<file path="src/rtl/hamming_serial_encoder_param.sv">
// Serial Hamming / SECDED encoder with ready/valid on both sides.
// Input bits are gathered MSB first into a collection buffer. The full block is
// encoded and handed to a separate output shift stage, so the next block can be
// collected while the current codeword streams out.
module hamming_serial_encoder_param #(
  parameter int DATA_W  = 32,
  parameter int PAR_W   = 6,
  parameter int EXT_PAR = 1,
  parameter int CNT_W   = 16
) (
  input  logic             clk_in,
  input  logic             rst,
  input  logic             data_in,
  input  logic             data_valid,
  output logic             data_in_ready,
  output logic             data_out,
  output logic             data_out_valid,
  input  logic             data_out_ready,
  output logic             data_out_last,
  output logic [CNT_W-1:0] blk_cnt
);

  localparam int N_H    = DATA_W + PAR_W;
  localparam int CODE_W = N_H + EXT_PAR;
  localparam int IN_W   = (DATA_W > 1) ? $clog2(DATA_W) : 1;
  localparam int OUT_W  = $clog2(CODE_W);
  localparam logic [IN_W-1:0]  IN_LAST  = IN_W'(DATA_W - 1);
  localparam logic [OUT_W-1:0] OUT_LAST = OUT_W'(CODE_W - 1);

  generate
    if (DATA_W < 1) begin : g_badDataW
      $error("hamming_serial_encoder_param: DATA_W must be at least 1");
    end
    if ((2 ** PAR_W) < (DATA_W + PAR_W + 1)) begin : g_badParW
      $error("hamming_serial_encoder_param: PAR_W too small for DATA_W");
    end
  endgenerate

  typedef enum logic {COLLECT, FULL} inState_t;
  typedef enum logic {IDLE, SEND} outState_t;

  inState_t          r_inState;
  inState_t          w_inNext;
  outState_t         r_outState;
  outState_t         w_outNext;
  logic [IN_W-1:0]   r_inCnt;
  logic [DATA_W-1:0] r_dataBuf;
  logic [CODE_W-1:0] r_outShift;
  logic [OUT_W-1:0]  r_outIdx;
  logic [CNT_W-1:0]  r_blkCnt;
  logic [CODE_W-1:0] w_code;
  logic              w_inAccept;
  logic              w_outAdvance;
  logic              w_lastHs;
  logic              w_load;

  // Codeword bit 0 is Hamming position 1 (sent first). Data fills the
  // non-power-of-two positions in ascending order, oldest bit first, then each
  // parity bit covers the positions whose index has its bit set.
  function automatic logic [CODE_W-1:0] encodeBlock(input logic [DATA_W-1:0] d);
    logic [CODE_W-1:0] c;
    logic              p;
    int                k;
    c = '0;
    k = DATA_W - 1;
    for (int pos = 1; pos <= N_H; pos++) begin
      if ((pos & (pos - 1)) != 0) begin
        c[pos-1] = d[k];
        k--;
      end
    end
    for (int i = 0; i < PAR_W; i++) begin
      p = 1'b0;
      for (int pos = 1; pos <= N_H; pos++) begin
        if (((pos >> i) & 1) == 1) p = p ^ c[pos-1];
      end
      if ((1 << i) <= N_H) c[(1 << i) - 1] = p;
    end
    if (EXT_PAR != 0) c[CODE_W-1] = ^c[N_H-1:0];
    return c;
  endfunction

  assign w_inAccept   = data_valid && (r_inState == COLLECT);
  assign w_outAdvance = (r_outState == SEND) && data_out_ready;
  assign w_lastHs     = w_outAdvance && (r_outIdx == OUT_LAST);
  assign w_load       = (r_inState == FULL) && ((r_outState == IDLE) || w_lastHs);

  // Encode the held block combinationally; it is only sampled on a transfer.
  always_comb begin
    w_code = encodeBlock(r_dataBuf);
  end

  // State registers for the input and output FSMs.
  always_ff @(posedge clk_in or posedge rst) begin
    if (rst) begin
      r_inState  <= COLLECT;
      r_outState <= IDLE;
    end else begin
      r_inState  <= w_inNext;
      r_outState <= w_outNext;
    end
  end

  // Next-state logic; a final-bit handshake with a full input reloads with no gap.
  always_comb begin
    w_inNext  = r_inState;
    w_outNext = r_outState;
    case (r_inState)
      COLLECT: if (w_inAccept && (r_inCnt == IN_LAST)) w_inNext = FULL;
      FULL:    if (w_load) w_inNext = COLLECT;
      default: w_inNext = COLLECT;
    endcase
    case (r_outState)
      IDLE:    if (w_load) w_outNext = SEND;
      SEND:    if (w_lastHs) w_outNext = w_load ? SEND : IDLE;
      default: w_outNext = IDLE;
    endcase
  end

  // Port outputs decoded from state and the output shift register.
  always_comb begin
    data_in_ready  = (r_inState == COLLECT);
    data_out_valid = (r_outState == SEND);
    data_out       = r_outShift[0];
    data_out_last  = (r_outState == SEND) && (r_outIdx == OUT_LAST);
    blk_cnt        = r_blkCnt;
  end

  // Collection buffer: shift accepted bits in so the first one ends at the MSB.
  always_ff @(posedge clk_in or posedge rst) begin
    if (rst) begin
      r_inCnt   <= '0;
      r_dataBuf <= '0;
    end else if (w_inAccept) begin
      r_dataBuf <= DATA_W'({r_dataBuf, data_in});
      r_inCnt   <= (r_inCnt == IN_LAST) ? '0 : r_inCnt + 1'b1;
    end
  end

  // Output stage: load a fresh codeword or shift one bit per handshake.
  always_ff @(posedge clk_in or posedge rst) begin
    if (rst) begin
      r_outShift <= '0;
      r_outIdx   <= '0;
    end else if (w_load) begin
      r_outShift <= w_code;
      r_outIdx   <= '0;
    end else if (w_outAdvance) begin
      r_outShift <= r_outShift >> 1;
      r_outIdx   <= r_outIdx + 1'b1;
    end
  end

  // Count completed codewords; wraps naturally at the counter width.
  always_ff @(posedge clk_in or posedge rst) begin
    if (rst) begin
      r_blkCnt <= '0;
    end else if (w_lastHs) begin
      r_blkCnt <= r_blkCnt + 1'b1;
    end
  end

endmodule
</file>
<file path="config.mk">
export PLATFORM = ihp-sg13g2
export DESIGN_NAME = hamming_serial_encoder_param
export DESIGN_NICKNAME = d
export VERILOG_FILES = /design/src/rtl/hamming_serial_encoder_param.sv
export SDC_FILE = /design/constraint.sdc
export NUM_CORES = 1
export LEC_CHECK = 0
export BUFFER_PORTS_ARGS = -buffer_cell sg13g2_buf_1
export CAP_MARGIN = 20
export CORE_AREA = 18 18 198 112
export CTS_CLUSTER_DIAMETER = 50
export CTS_CLUSTER_SIZE = 8
export DETAILED_ROUTE_END_ITERATION = 10
export DIE_AREA = 0 0 216 130
export MAX_ROUTING_LAYER = Metal4
export PLACE_DENSITY_LB_ADDON = 0.15
export SYNTH_ARGS = -nofsm -noshare
export SYNTH_HDL_FRONTEND = slang
export SYNTH_SLANG_ARGS = --single-unit
</file>
<file path="constraint.sdc">
create_clock -name clk_in -period 2.4 [get_ports clk_in]
set_clock_uncertainty 0.2 [all_clocks]
set_input_delay 0.48 -clock clk_in [delete_from_list [all_inputs] [get_ports clk_in]]
set_output_delay 0.48 -clock clk_in [all_outputs]
set_load 0.03 [all_outputs]
</file>
* Yosys cells after proc, flatten, opt, wreduce, memory -nomap -nowiden
Cells that the tools add are included.
** Word-level totals
- Bits in registers :: 100
- Input port bits :: 5
- Output and inout port bits :: 20
** Operators by class
- Muxes and demuxes :: 11
- Bitwise operators :: 86
- $add $sub $neg :: 3
- Equal/unequal tests :: 2
- Reductions and logical operators :: 9
** Operator list (number)
- XOR 1 bit :: 84
- two-way mux 39 bit :: 2
- parity 38 bit :: 1
- adder 16 x 1 -> 16 bit, second input constant :: 1
- two-way mux 6 bit :: 2
- adder 6 x 1 -> 6 bit, second input constant :: 1
- equality test 6 bit, second input constant :: 1
- logical AND 1 bit :: 6
- adder 5 x 1 -> 5 bit, second input constant :: 1
- equality test 5 bit, second input constant :: 1
- two-way mux 5 bit :: 1
- two-way mux 1 bit :: 4
- one-hot mux 1 bit (2 select lines) :: 2
- inverter 1 bit :: 2
- nonzero test 2 bit :: 1
- logical OR 1 bit :: 1

* Depth between registers and ports, before layout
- Depth after elaboration :: 19
- Gate-level depth with buffers :: 11

* Worst setup path before layout
OpenSTA, ideal clock, no wires.
- Path kind :: flip-flop to flip-flop
- From :: register r_outState, in the netlist data_out_valid
- To :: register r_blkCnt[15], in the netlist blk_cnt[15]
- Data required time :: 2.074 ns
- Period minus slack after synthesis :: 2.229 ns
- Stages on the path, launching flop included :: 12
- Slack :: 0.171 ns
- Arrival :: 1.903 ns
- Path buffers :: 3
- Cell sequence :: dfrbpq_1 > nand2_1 > nor4_2 > and3_1 > buf_8 > and4_1 > buf_8 > and4_1 > buf_8 > and4_2 > nand3_1 > xnor2_1
** Between the ends
- Word-level cells in the longest chain between the ends :: 2
** RTL lines
- from (decl) :: RTL line 44 : outState_t r_outState;
- from (signal assigned) :: RTL line 100 : r_outState <= w_outNext;
- logical AND 1 bit :: RTL line 84 : assign w_outAdvance = (r_outState == SEND) && data_out_ready;
- logical AND 1 bit :: RTL line 85 : assign w_lastHs = w_outAdvance && (r_outIdx == OUT_LAST);
- to (signal assigned) :: RTL line 159 : r_blkCnt <= r_blkCnt + 1'b1;
- to (decl) :: RTL line 50 : logic [CNT_W-1:0] r_blkCnt;
No other way between the ends.
A chain may end at the register's enable or synchronous reset.

* Worst setup path in the final report
- From :: register r_outIdx[0]
- To :: register r_blkCnt[15], in the netlist blk_cnt[15]
** Between the ends
- Word-level cells in the longest chain between the ends :: 2
** RTL lines
- from (decl) :: RTL line 49 : logic [OUT_W-1:0] r_outIdx;
- from (signal assigned) :: RTL line 150 : r_outIdx <= r_outIdx + 1'b1;
- equality test 6 bit :: RTL line 85
- logical AND 1 bit :: RTL line 85
No other way between the ends.

==> flow_metrics.env <==
export IMPL_outcome="finished, violations left"
export IMPL_violations_in_the_final_reports="fanout limit"
export IMPL_io_pins=25
export IMPL_drt_vias_per_instance=6.104
export IMPL_netlist_instances=443
export IMPL_grt_pass1_vias=3440
export IMPL_regToRegEndpoint="blk_cnt[15]"
export IMPL_synth_lib_cells_used_distinct=24
export IMPL_post_layout_nonfiller_instances=518
export IMPL_irDropWorstVdd_v=0.04320
export IMPL_setup_violations=0
export IMPL_numPlacedInstances=489
export IMPL_area_growth_synth_to_final_pct=12.92
export IMPL_synthFlopType="sg13g2_dfrbpq_1"
export IMPL_die_area_um2=28080
export IMPL_grt_first_pass_wirelength_mm=21.98
export IMPL_replace_congestion=0.5590
export IMPL_yosysSeqAreaShare_pct=57.18
export IMPL_timing_critical_path_to_type="flip-flop"
export IMPL_synth_mux_area_share_pct=4.256
export IMPL_timing_final_hold_violations=0
export IMPL_worst_endpoint_required_ns=2.38
export IMPL_hold_path_end="r_inCnt[3]"
export IMPL_cts_max_level=4
export IMPL_cts_tree="done"
export IMPL_worst_path_dominant_cell_family="simple AND/OR/NAND/NOR gates"
export IMPL_rows=24
export IMPL_power_share_switching_pct=28.73
export IMPL_yosysWarnings=1
export IMPL_design_final_nets=513
export IMPL_r2r_start="r_outIdx[0]"
export IMPL_post_drt_antenna_nets=0
export IMPL_clock_tree_buffer_depth=2
export IMPL_most_common_layout_cells="sg13g2_dfrbpq_1, sg13g2_xnor2_1, sg13g2_buf_1, sg13g2_nand2_1, sg13g2_inv_1"
export IMPL_cts_resized=0
export IMPL_postCtsSetupRepairBufs=0
export IMPL_postSynthAreaPerCell_um2=19.34
export IMPL_fill_cells=825
export IMPL_numPortBuffers=24
export IMPL_timing_reg2reg_setup_slack_ns=0.25
export IMPL_min_path_type="reg -> reg"
export IMPL_rsz0062_at_grt="no"
export IMPL_cts_sinks=100
export IMPL_post_synthesis_simple_gate_area_fraction_pct=7.772
export IMPL_combinationalPowerShare_pct=34.1
export IMPL_antenna_cells_inserted=0
export IMPL_main_combinational_cell_family_by_area_after_synthesis="XOR/XNOR gates"
export IMPL_pwr_share_seq_pct=45.8
export IMPL_drv_fanout=1
export IMPL_crit_path_frequent_cell="sg13g2_and4_1"
export IMPL_drive_above_1_share_pct=4.633
export IMPL_mappedNetlistArea_um2=8569
export IMPL_power_switching_w=0.002151
export IMPL_synth_xor_area_share_pct=15.25
export IMPL_hpwlAfterDp_mm=10.25
export IMPL_worstPathMaxFanout=7
export IMPL_grt_use_total_pct=9.300
export IMPL_pin_count_of_the_biggest_net_entering_global_routing=17
export IMPL_dr_wl_metal3_mm=6.949
export IMPL_sequential_cell_area_um2=4899
export IMPL_die_y_um=130
export IMPL_die_width_um=216
export IMPL_slew_headroom_pct=83.23
export IMPL_initial_utilization_pct=52.62
export IMPL_tightestPinTransition_ns=0.4205
export IMPL_largest_stage_delay_worst_path_ns=0.32
export IMPL_most_common_library_cell_in_the_layout_ignoring_fill_and_taps="sg13g2_dfrbpq_1"
export IMPL_postSynthNetCount=448
export IMPL_worst_r2r_path_depth=8
export IMPL_coreArea_um2=16290
export IMPL_max_freq_ghz=0.4646
export IMPL_synth_seq_cells=100
export IMPL_final_max_slew_violation_count=0
export IMPL_critical_path_class="reg -> reg"
export IMPL_post_cts_hold_fix_bufs=0
export IMPL_drt_pass1_iter_count=4
export IMPL_cap_violations=0
export IMPL_routed_wire_length_per_instance_um=25.82
export IMPL_routed_wl_mm=13.37
export IMPL_clock_root_buffer="sg13g2_buf_8"
export IMPL_multi_input_gate_area_in_the_final_layout_um2=3239
export IMPL_congestion_overflow_gr=0
export IMPL_grt_antenna_before_repair=0
export IMPL_clkPwrFrac_pct=20.1
export IMPL_detail_route_wirelength_metal2_mm=6.317
export IMPL_clk_latency_ns=0.30
export IMPL_finalSetupTns_ns=0
export IMPL_first_drt_iteration_drcs=153
export IMPL_drc=0
export IMPL_critical_path_buf_inv_count=0
export IMPL_cp_data_arrival_time_ns=2.13
export IMPL_route_metal4_wl_um=105
export IMPL_clkTransAtPathRegs_ns=0.03
export IMPL_layout_min_cycle_time_ns=2.152
export IMPL_tap_cell_count=0
export IMPL_cp_start_kind="flip-flop"
export IMPL_finalCritPeriodShare_pct=89.68
export IMPL_chain_of_cells_forming_the_critical_path="nand3b_1 > nor4_2 > and3_1 > and4_1 > and4_1 > and4_2 > nand3_1 > xnor2_1"
export IMPL_leakagePower_nw=476.8
export IMPL_hold_path_startpoint="r_inCnt[3]"
export IMPL_power_density_cell_area_nw_per_um2=773.7
export IMPL_hold_path_depth=1
export IMPL_critical_path_slowest_cell="sg13g2_and3_1"
export IMPL_cts_inserted_buffers=17
export IMPL_cellInternalPower_w=0.005335
export IMPL_vias=3162
export IMPL_synth_compound_area_share_pct=10.51
[cell families (layout without fill, tap and decap cells)]
family	count (synthesis)	count (layout)
and+or+nand+nor	79	79
muxes	20	20
buffers and inverters	62	137
AOI/OAI and AO/OA	92	92
DFF	100	100
xor gates and xnor gates	90	90
[per-layer routing]
layer	GRT usage, %	up-vias	part of all wire [%]
Metal5	-	-	0
Metal4	0.04718	0	0.79
Metal3	12.27	24	52
Metal2	14.66	1440	47
Metal1	-	1698	-
[flip-flops by register name (all words and copies together) (netlist names)]
| name | cells |
|---|---|
| r_inCnt | 5 |
| r_outShift | 39 |
| data_out_valid | 1 |
| r_dataBuf | 32 |
| r_inState | 1 |
| r_outIdx | 6 |
| blk_cnt | 16 |
[how the worst max path moves through the flow]
stage | start | end | slack [ns] | cells after the start
floorplan | data_out_valid | blk_cnt[15] | 0.17 | 11
detailed placement | r_outIdx[0] | blk_cnt[15] | 0.24 | 8
global placement | data_out_ready | blk_cnt[15] | 0.35 | 7
finish | r_outIdx[0] | blk_cnt[15] | 0.25 | 8
CTS | r_outIdx[0] | blk_cnt[15] | 0.23 | 8
global route | r_outIdx[0] | blk_cnt[15] | 0.11 | 8
[power groups by stage]
stage	clock network (W)	logic [W]	registers (W)
2_1_floorplan	0	0.00210	0.00335
3_3_place_gp	0	0.00248	0.00344
3_5_place_dp	0	0.00255	0.00345
4_1_cts	0.00153	0.00256	0.00343
5_1_grt	0.00159	0.00280	0.00349
6_report	0.00150	0.00255	0.00343
[final cells by class]
| cell class | count | area share [%] |
|---|---|---|
| inverters | 37 | 2.100 |
| repair buffers | 71 | 5.382 |
| multi-input cells | 281 | 33.47 |
| flip-flops and latches | 100 | 50.63 |
| clock buffers | 17 | 7.744 |
| clock inverters | 12 | 0.6750 |
[cell usage after synthesis (3+ instances only)]
| cell type | count | area share [%] |
|---|---|---|
| sg13g2_nand2_1 | 50 | 4.2 |
| sg13g2_a21oi_1 | 22 | 2.3 |
| sg13g2_dfrbpq_1 | 100 | 57 |
| sg13g2_xnor2_1 | 78 | 13 |
| sg13g2_a22oi_1 | 37 | 4.7 |
| sg13g2_nand3_1 | 7 | 0.74 |
| sg13g2_buf_8 | 3 | 0.83 |
| sg13g2_xor2_1 | 12 | 2.0 |
| sg13g2_o21ai_1 | 33 | 3.5 |
| sg13g2_nor2_1 | 6 | 0.51 |
| sg13g2_and4_1 | 3 | 0.51 |
| sg13g2_inv_1 | 37 | 2.4 |
| sg13g2_buf_1 | 22 | 1.9 |
| sg13g2_mux2_1 | 19 | 4.0 |
[stage by stage]
stage,power (W),hold WS [ns],utilization [%],instance area [um^2],setup slack [ns]
after floorplan,0.005451,0.06028,-,8571,0.1706
after global placement,0.005918,0.07048,54.41,8862,0.3476
after detailed placement,0.005999,0.07622,54.41,8862,0.2439
after CTS,0.007525,0.08548,59.41,9676,0.2348
after global routing,0.007883,0.09781,59.41,9676,0.1142
final,0.007487,0.07895,59.41,9676,0.2477
No activity file was read; power rests on OpenSTA's default activity.
